**config.mk**
```make
export PLATFORM = asap7
export DESIGN_NAME = blueintegral_matmul_seq
export DESIGN_NICKNAME = d
export VERILOG_FILES = /design/src/rtl/blueintegral_matmul_seq.sv
export SDC_FILE = /design/constraint.sdc
export NUM_CORES = 1
export LEC_CHECK = 0
export BUFFER_PORTS_ARGS = -buffer_cell BUFx4_ASAP7_75t_R
export CAP_MARGIN = 25
export CORE_ASPECT_RATIO = 1.1
export CORE_MARGIN = 2
export CORE_UTILIZATION = 35
export CORNER = WC
export CTS_BUF_LIST = BUFx8_ASAP7_75t_R
export DETAILED_ROUTE_END_ITERATION = 8
export GPL_TIMING_DRIVEN = 0
export SYNTH_ARGS = -nofsm -noshare
export SYNTH_HDL_FRONTEND = slang
export SYNTH_SLANG_ARGS = --single-unit
```
**constraint.sdc**
```tcl
# times in ps, capacitances in fF
create_clock -name clk -period 415 [get_ports clk]
set_clock_uncertainty 5 [all_clocks]
set_input_delay 83 -clock clk [delete_from_list [all_inputs] [get_ports clk]]
set_output_delay 83 -clock clk [all_outputs]
set_load 3 [all_outputs]
```
**src/rtl/blueintegral_matmul_seq.sv**
```systemverilog
// rtl/blueintegral_matmul_seq.sv - command sequencer around the 2x2 binary matrix multiplier (optional MATSEQ_CHAIN_EN iteration)

// 2x2 binary matrix product; each entry is an unsigned sum in 0..2
module blueintegral_mat_mult (
   input  logic [3:0] i_a,
   input  logic [3:0] i_b,
   output logic [7:0] o_p
);
   // entry order in each nibble is {m00,m01,m10,m11}
   always_comb begin
      o_p[7:6] = {1'b0, i_a[3] & i_b[3]} + {1'b0, i_a[2] & i_b[1]};
      o_p[5:4] = {1'b0, i_a[3] & i_b[2]} + {1'b0, i_a[2] & i_b[0]};
      o_p[3:2] = {1'b0, i_a[1] & i_b[3]} + {1'b0, i_a[0] & i_b[1]};
      o_p[1:0] = {1'b0, i_a[1] & i_b[2]} + {1'b0, i_a[0] & i_b[0]};
   end
endmodule

module blueintegral_matmul_seq #(
   parameter int CNT_W = 4
) (
   input  logic             clk,
   input  logic             reset,
   input  logic [1:0]       cmd,
   input  logic [3:0]       data_in,
   input  logic [CNT_W-1:0] count,
   output logic [7:0]       result,
   output logic             busy,
   output logic             done,
   output logic             err
);
   localparam logic [1:0] CMD_NOP    = 2'b00;
   localparam logic [1:0] CMD_LOAD_A = 2'b01;
   localparam logic [1:0] CMD_LOAD_B = 2'b10;
   localparam logic [1:0] CMD_START  = 2'b11;

   typedef enum logic [1:0] {S_IDLE, S_MUL, S_DONE} state_t;

   state_t     r_state;
   state_t     w_state_nxt;
   logic [3:0] r_a;
   logic [3:0] r_b;
   logic       r_a_vld;
   logic       r_b_vld;
   logic [7:0] r_result;
   logic       r_err;
   logic [3:0] w_w;
   logic [7:0] w_prod;
   logic       w_last;
   logic       w_ld_a;
   logic       w_ld_b;
   logic       w_go;
   logic       w_fin;
   logic       w_iter;
   logic       w_err_set;

`ifdef MATSEQ_CHAIN_EN
   logic [3:0]       r_w;
   logic [CNT_W-1:0] r_rem;
   assign w_w    = r_w;
   assign w_last = (r_rem <= CNT_W'(1));
`else
   // single pass: the working operand is simply A, and count has no effect
   logic w_unused_sig;
   assign w_w          = r_a;
   assign w_last       = 1'b1;
   assign w_unused_sig = ^{count, w_iter};
`endif

   blueintegral_mat_mult u_mat_mult (
      .i_a (w_w),
      .i_b (r_b),
      .o_p (w_prod)
   );

   // state register
   always_ff @(posedge clk) begin
      if (reset) r_state <= S_IDLE;
      else       r_state <= w_state_nxt;
   end

   // next state, status outputs and datapath strobes
   always_comb begin
      w_state_nxt = r_state;
      busy        = 1'b0;
      done        = 1'b0;
      w_ld_a      = 1'b0;
      w_ld_b      = 1'b0;
      w_go        = 1'b0;
      w_fin       = 1'b0;
      w_iter      = 1'b0;
      w_err_set   = 1'b0;
      case (r_state)
         S_MUL: begin
            busy = 1'b1;
            // commands here are refused but never disturb the running multiply
            if (cmd != CMD_NOP) w_err_set = 1'b1;
            if (w_last) begin
               w_fin       = 1'b1;
               w_state_nxt = S_DONE;
            end else begin
               w_iter = 1'b1;
            end
         end
         default: begin
            // IDLE and DONE accept commands identically
            done        = (r_state == S_DONE);
            w_state_nxt = S_IDLE;
            case (cmd)
               CMD_LOAD_A: w_ld_a = 1'b1;
               CMD_LOAD_B: w_ld_b = 1'b1;
               CMD_START: begin
                  if (r_a_vld && r_b_vld) begin
                     w_go        = 1'b1;
                     w_state_nxt = S_MUL;
                  end else begin
                     w_err_set = 1'b1;
                  end
               end
               default: ;
            endcase
         end
      endcase
   end

   // operand, result and error registers
   always_ff @(posedge clk) begin
      if (reset) begin
         r_a      <= 4'h0;
         r_b      <= 4'h0;
         r_a_vld  <= 1'b0;
         r_b_vld  <= 1'b0;
         r_result <= 8'h00;
         r_err    <= 1'b0;
      end else begin
         if (w_ld_a) begin
            r_a     <= data_in;
            r_a_vld <= 1'b1;
         end
         if (w_ld_b) begin
            r_b     <= data_in;
            r_b_vld <= 1'b1;
         end
         if (w_fin)     r_result <= w_prod;
         if (w_err_set) r_err    <= 1'b1;
      end
   end

`ifdef MATSEQ_CHAIN_EN
   // working copy of A and remaining-iteration counter; A itself is never touched
   always_ff @(posedge clk) begin
      if (reset) begin
         r_w   <= 4'h0;
         r_rem <= '0;
      end else if (w_go) begin
         r_w   <= r_a;
         r_rem <= (count == '0) ? CNT_W'(1) : count;
      end else if (w_iter) begin
         // boolean reduction: any nonzero sum becomes 1
         r_w   <= {|w_prod[7:6], |w_prod[5:4], |w_prod[3:2], |w_prod[1:0]};
         r_rem <= r_rem - CNT_W'(1);
      end
   end
`endif

   assign result = r_result;
   assign err    = r_err;

endmodule

```
==> run metrics, run 1 <==
Startpoint Class=flop; worst path bufs/invs=3; XOR/XNOR Fraction of Synth Area=around 4.3%; GR Util All Layers=between 2 and 3%; die width=roughly 10 µm; Worst EP arrival=308 ps; Iter 0 DRT Violations=12; Layout Nets=approximately 140; slowest stage delay, CP=roughly 100 ps; Clock Latency Late Sink=between 60 and 70 ps; Netlist cell types=19; GP Congestion=roughly 0.49; DIE HEIGHT=~11 µm; DR WL M4=between 15 and 20 µm; Area after DPL=between 15 and 20 µm²; Ys Warns=1; clock root buffer=BUFx8; Core Util, Final=a little under half; hpwl dp=~200 µm; R2R Path Start=r_state[0]; Syn Std Cell Area=~15 µm²; share of layout cells above drive strength 1=49.2%; Crit path max-delay family=buffers and inverters; Final Cell Area=approximately 19 µm²; CTS H-tree lvls=1; Tot Pwr=slightly below 100 µW; post-cts resize count=0; # Post-CTS Setup Buffers=0; WP depth=4; Adder-Cell Fraction of Synth Area=0%; Initial Util=between 30% and 40%; Yosys top cell by area=DFFHQNx1; status=completed; prevailing post-synth register cell=DFFHQNx1; Critical Path End Type=output port; Leakage=approximately 280 nW; DRC=0; top-count cell post-synth=DFFHQNx1; Flop pwr share=a little over half; cts hold-fix bufs=0; Total Wirelength=roughly 250 µm; total grt overflow=0; layout overhead on the synthesized area=24.6%; I/O pin count=23; power share of the clock group=34.7%; Antenna Cells=0; worst rel slew slack=73.7%; # rows=24; first-pass GRT wire length=between 400 and 500 µm; Pint=approximately 77 µW; largest family of logic cells by synthesized area=compound AO/OA/AOI/OAI gates; Hold Path Origin=reset; TritonCTS clock tree=done; clock sinks=21; Crit Path Class=reg -> out; clock-pin slew on the worst setup and hold paths=23 ps; M3 WL=between 100 and 150 µm; setup violators final=0; port bufs=17; max-slew violation count=0; final hold viol count=0; Longest Clk Path Bufs=2; vias in the first global route=between 800 and 900; largest net degree at the start of global routing=12; Routed WL per cell=roughly 1.4 µm; wire length on M2=107 µm; crit path cell chain=INVx6 > NAND2x2 > INVx2 > BUFx4; Comb pwr share=12.6%; Synth Instances=~110; Synthesized Nets=around 120; VDD IR max=around 1200 µV; die area=about 110 µm²; NetSw=between 20 and 25 µW; via count=a little under 900; Critical Path Start=r_state[0]; switch share=a little over a fifth; Routed Antenna Nets=0; drt pass-1 iters=2; share of flip-flops with an asynchronous set or reset=0%; share of the synthesized area in the top cell type=between 40% and 50%; Worst Setup EP=busy; Max Cap Viol=0; Core Area=between 30 and 40 µm²; sequential-to-total area share from yosys stat=40.7%; fin crit share=a little over nine tenths; Required @ worst endpoint=approximately 330 ps; largest cells by area after synthesis=DFFHQNx1 41%, BUFx6f 9.7%, OA211x2 7.0%; Slowest cell on crit path=DFFHQNx1; post-synthesis compound-gate area fraction=a little under a quarter; Avg Vias per Cell=just over 5; R2R Setup Slk=101 ps; Least-Margin Pin Slew=between 80 and 90 ps; Worst Hold Class=in -> reg; RR Endpoint=r_a[2]; Commonest cells post-synth=21 x DFFHQNx1, 12 x INVx1, 10 x BUFx6f, 9 x OA211x2, 9 x OA21x2; setup tns final=0 ps; Seq cells post-synth=21; Reg2Reg Depth=5; area share of and/or/nand/nor cells after synthesis=approximately 16%; RSZ-0062 raised after global routing=no; Min Clock Period, post-route=approximately 400 ps; Avg Cell Area, Syn=about 0.14 µm²; pwr dens=5230 nW/µm²; CP Max Fanout=10; Num CTS Buffers=3; Max Clock Freq=2.52 GHz
[cells in the final DEF (no fill, tap or decap)]
cell / count
DFFHQNx1: 21
BUFx4: 17
INVx1: 13
BUFx6f: 10
OA21x2: 9
OA211x2: 9
NAND2x1: 8
NOR2x1: 6
AOI21x1: 6
AO21x1: 5
OR2x2: 5
OR5x1: 4
XNOR2x2: 4
BUFx8: 3
AO211x2: 2
INVx6: 1
NAND2x2: 1
INVx2: 1
BUFx3: 1
AND3x1: 1
AND5x1: 1
[power groups by stage]
| stage | registers, mW | logic [mW] | clock network, mW |
|---|---|---|---|
| 2_1_floorplan | 0.0529 | 0.00987 | 0 |
| 3_3_place_gp | 0.0533 | 0.0124 | 0 |
| 3_5_place_dp | 0.0533 | 0.0125 | 0 |
| 4_1_cts | 0.0517 | 0.0125 | 0.0347 |
| 5_1_grt | 0.0519 | 0.0130 | 0.0360 |
| 6_report | 0.0517 | 0.0124 | 0.0341 |
[logic make-up after synthesis]
kind of cell | count (synthesis)
compound gates | 31
simple gates | 26
buf+inv | 25
flops | 21
xor+xnor | 4
[layer usage]
metal,GRT usage [%],up-vias,part of all wire (%)
M4,1.38,14,6.9
M3,4.89,36,44
M5,1.19,0,4.9
M6,0,0,0
M2,6.66,445,43
M1,-,395,-
M7,0,-,0
[state kept, by name, summed over array words and instances (netlist names)]
name,count
r_a,4
r_b,4
err,1
r_a_vld,1
r_b_vld,1
r_state,2
result,8
[final cells by class]
class	instances	area, µm²
tap	48	1.40
timing repair buffer	17	1.74
multi-input combinational	61	6.69
buffer	11	1.55
clock buffer	3	0.525
fill	196	21.1
clock inverter	1	0.0437
sequential	21	6.12
inverter	14	0.700
[worst min-delay path by stage]
stage                     end  slack (ps)  cells past startpoint
floorplan             r_a_vld          76                      1
finish                r_a_vld          28                      2
global route        result[3]          28                      2
global placement      r_a_vld          79                      1
detailed placement    r_a_vld          80                      1
CTS                 result[3]          27                      2
[worst reg2reg max path, stage delays in order, from the launching register on]
cell and delay [ps]:
DFFHQNx1 99, INVx6 29, AO211x2 72, NAND2x1 23, OA211x2 57, BUFx6f 27
[metrics by stage]
stage	cells	worst slack [ps]	hold WS (ps)
after floorplan	107	118	76.0
after global placement	172	87.9	78.6
after detailed placement	172	87.8	80.5
after CTS	176	16.1	27.4
after global routing	176	6.22	27.9
final	176	18.6	27.6
(Power assumes the default switching activity.)
==> run 2, diff against run 1 <==
Settings changed: CELL_PAD_IN_SITES_DETAIL_PLACEMENT set to 1, CELL_PAD_IN_SITES_GLOBAL_PLACEMENT set to 2, PLACE_DENSITY_LB_ADDON set to 0.1.
==> run metrics, run 2 (synthesized netlist as in run 1, its figures left out) <==
status=completed; GR Util All Layers=under 10%; Layout Nets=143; Longest Clk Path Bufs=2; power share of the clock group=35.4%; Critical Path End Type=output port; Routed Antenna Nets=0; Tot Pwr=99.5 µW; CTS H-tree lvls=1; largest net degree at the start of global routing=13; NetSw=22.3 µW; via count=between 900 and 1000; # rows=24; total grt overflow=0; Iter 0 DRT Violations=18; CP Max Fanout=9; Crit path max-delay family=buffers and inverters; VDD IR max=1300 µV; Worst Hold Class=in -> reg; Worst EP arrival=slightly above 300 ps; Required @ worst endpoint=327 ps; Min Clock Period, post-route=a little under 400 ps; Avg Vias per Cell=5.31; I/O pin count=23; Setup WS pre-CTS=roughly 80 ps; Total Wirelength=285 µm; DRC=0; final hold viol count=0; Num CTS Buffers=3; Flop pwr share=between 50% and 60%; layout overhead on the synthesized area=25.7%; pwr dens=5260 nW/µm²; Max Cap Viol=0; most frequent cells in the layout=21 x DFFHQNx1, 17 x BUFx4, 12 x INVx1; most common cell after layout, fill and taps aside=DFFHQNx1; TritonCTS clock tree=done; slowest stage delay, CP=just under 100 ps; Antenna Cells=0; Crit Path Class=reg -> out; crit path cell chain=INVx6 > NAND2x2 > INVx2 > BUFx4; setup tns final=0 ps; max reg flops=8; vias in the first global route=just under 1000; GP Congestion=~0.5; hpwl dp=roughly 220 µm; max-slew violation count=0; Routed WL per cell=1.60 µm; Startpoint Class=flop; post-cts resize count=0; R2R Setup Slk=between 90 and 100 ps; fin crit share=95.9%; die width=10.3 µm; RSZ-0062 raised after global routing=no; drt pass-1 iters=2; Leakage=286 nW; switch share=approximately 22%; die area=between 100 and 150 µm²; share of layout cells above drive strength 1=between 50% and 60%; Least-Margin Pin Slew=between 80 and 90 ps; first-pass GRT wire length=between 400 and 500 µm; Max Clock Freq=2.51 GHz; worst path bufs/invs=3; Initial Util=a little under two fifths; worst rel slew slack=72.8%; setup violators final=0; clock root buffer=BUFx8; clock-pin slew on the worst setup and hold paths=between 20 and 25 ps; Slowest cell on crit path=DFFHQNx1; Core Area=around 40 µm²; port bufs=17; setup ws final=approximately 17 ps; Layout Cells excl Fill=between 150 and 200; Pint=roughly 77 µW; DIE HEIGHT=around 11 µm; DP Cell Count=between 150 and 200; Comb pwr share=roughly 13%; clock sinks=21; Clock Latency Late Sink=roughly 64 ps
## run 2: cell count changes in the layout (fill, tap and decap cells not counted), sizes merged
cell  before  now
BUF       31   33
## run 2: what timing repair did
item                       in CTS  in global routing
setup endpoints to repair       0                  1
hold buffers                    0                  0
setup buffers                   0                  2
## run 2: final timing paths
check / start / endpoint / depth (start not counted)
hold reg to reg: r_a_vld / r_a_vld / 1
hold / removal: reset / result[7] / 2
setup reg to reg: r_state[0] / r_b[2] / 5
setup / recovery: r_state[0] / busy / 4
## run 2: layer usage
metal  vias up  wire, µm  GRT usage [%]
M1         399         -              -
M2         507       127           7.28
M3          28       129           5.85
M4          11        19           1.68
M5           0         8           1.12
M6           0         0              0
M7           -         0              0
## run 2: cell type report
type	instances	area (µm²)
buffer	11	1.55
clock buffer	3	0.525
clock inverter	1	0.0583
fill	267	21.0
inverter	14	0.700
multi-input combinational	61	6.69
sequential	21	6.12
tap	48	1.40
timing repair buffer	19	1.88
## run 2: per-stage QoR
step           hold slack [ps]  instance area [µm²]  utilization [%]
2_1_floorplan             76.0                 15.1                -
3_3_place_gp              78.2                 18.2             45.6
3_5_place_dp              79.4                 18.2             45.6
4_1_cts                   27.1                 18.8             47.1
5_1_grt                   27.0                 18.9             47.4
6_report                  27.1                 18.9             47.4
## run 2: power by group through the flow
stage	logic (mW)	clock network, mW	registers, mW
6_report	0.0125	0.0352	0.0518
5_1_grt	0.0130	0.0372	0.0519
4_1_cts	0.0126	0.0359	0.0518
3_5_place_dp	0.0125	0	0.0534
3_3_place_gp	0.0124	0	0.0533
2_1_floorplan	0.00987	0	0.0529
==> run 3, diff against run 2 <==
Settings changed: CELL_PAD_IN_SITES_DETAIL_PLACEMENT 1 to 0, CELL_PAD_IN_SITES_GLOBAL_PLACEMENT 2 to 1, HOLD_SLACK_MARGIN set to 15.0.
==> run metrics, run 3 (synthesized netlist as in run 1, its figures left out) <==
Layout Nets=between 100 and 150; fin crit share=between 90% and 100%; VDD IR max=approximately 1500 µV; Worst EP arrival=a little over 300 ps; RSZ-0062 raised after global routing=no; clock-pin slew on the worst setup and hold paths=between 20 and 25 ps; Iter 0 DRT Violations=14; Routed Antenna Nets=0; setup ws final=about 15 ps; post-cts resize count=0; hpwl dp=200 µm; status=completed; most frequent cells in the layout=21 x DFFHQNx1, 17 x BUFx4, 12 x INVx1; layout overhead on the synthesized area=24.7%; DP Cell Count=between 150 and 200; Leakage=283 nW; Hold Crit Endpoint=r_a_vld; Setup WS pre-CTS=approximately 81 ps; Critical Path End Type=output port; Avg Vias per Cell=roughly 5.2; area of the multi-input gates=6.69 µm²; Worst Hold Depth=2; port bufs=17; R2R Path Start=r_state[0]; largest net degree at the start of global routing=13; Longest Clk Path Bufs=2; final hold viol count=0; CP Max Fanout=10; R2R Setup Slk=100 ps; # rows=24; Antenna Cells=0; max reg flops=8; pwr dens=between 5000 and 6000 nW/µm²; total grt overflow=0; DIE HEIGHT=roughly 11 µm; GR Util All Layers=between 2 and 3%; DRC=0; max-slew violation count=0; Num CTS Buffers=3; first-pass GRT wire length=420 µm; setup tns final=0 ps; via count=about 910; share of layout cells above drive strength 1=between 50% and 60%; # Post-CTS Setup Buffers=0; cts hold-fix bufs=0; die width=~10 µm; Routed WL per cell=between 1 and 1.5 µm; Sequential Area=6.12 µm²; TritonCTS clock tree=done; Crit Path Class=reg -> out; Max Cap Viol=0; worst rel slew slack=about three quarters; Hold Path Origin=reset; Layout Cells excl Fill=roughly 180; Required @ worst endpoint=~330 ps; Initial Util=37.8%; Min Clock Period, post-route=about 400 ps; Worst Hold Class=in -> reg; RR Endpoint=r_a[1]; setup violators final=0; Least-Margin Pin Slew=roughly 83 ps; Filler Cells Inserted=200; Total Wirelength=around 250 µm; die area=roughly 110 µm²; clock root buffer=BUFx8; vias in the first global route=896; CTS H-tree lvls=1; drt pass-1 iters=3; Clock Latency Late Sink=64 ps; Reg2Reg Depth=5; Startpoint Class=flop; Core Area=39.9 µm²; clock sinks=21; GP Congestion=approximately 0.48; I/O pin count=23; most common cell after layout, fill and taps aside=DFFHQNx1; Max Clock Freq=about 2.5 GHz
## run 3: cell count changes in the layout (fill, tap and decap cells not counted), sizes merged
cell / previous run / this run
BUF: 33 / 31
## run 3: stage by stage
step	util, %	total power, mW	area (µm²)	hold WS, ps
after floorplan	-	0.0628	15.1	76.0
after global placement	45.6	0.0657	18.2	79.2
after detailed placement	45.6	0.0657	18.2	79.9
after CTS	47.1	0.0998	18.8	27.2
after global routing	47.1	0.102	18.8	28.9
final	47.1	0.0987	18.8	28.0
## run 3: power by group
part	leakage, nW	internal, mW	total (mW)	switching, mW
Combinational	217	0.00773	0.0124	0.00443
Sequential	55.6	0.0494	0.0517	0.00228
Clock	10.6	0.0197	0.0346	0.0148
Total	283	0.0769	0.0987	0.0215
## run 3: cell type report
| class | count | area share [%] |
|---|---|---|
| Buffer | 11 | 8.23 |
| Clock buffer | 3 | 2.80 |
| Clock inverter | 1 | 0.311 |
| Inverter | 14 | 3.73 |
| Multi-Input combinational cell | 61 | 35.6 |
| Sequential cell | 21 | 32.6 |
| Tap cell | 48 | 7.45 |
| Timing Repair Buffer | 17 | 9.24 |
## run 3: per-layer routing
metal | vias to the layer above | global-route usage, % | wire (µm)
M7 | - | 0 | 0
M5 | 0 | 1.08 | 8
M3 | 27 | 5.64 | 123
M1 | 395 | - | -
M6 | 0 | 0 | 0
M2 | 478 | 6.51 | 108
M4 | 13 | 1.27 | 13
## run 3: how the worst max path moves through the flow
stage | startpoint | end | slack [ps] | depth (start not counted)
after floorplan | r_state[0] | r_a[0] | 118 | 5
after global placement | r_state[0] | busy | 82 | 4
after detailed placement | r_state[0] | busy | 81 | 4
after CTS | r_state[0] | busy | 8 | 4
after global routing | r_state[0] | busy | 1 | 4
final | r_state[0] | busy | 15 | 4
## run 3: critical path: stages, from the launching register on
cell and delay [ps]:
DFFHQNx1 98, INVx6 27, NAND2x2 39, INVx2 30, BUFx4 51
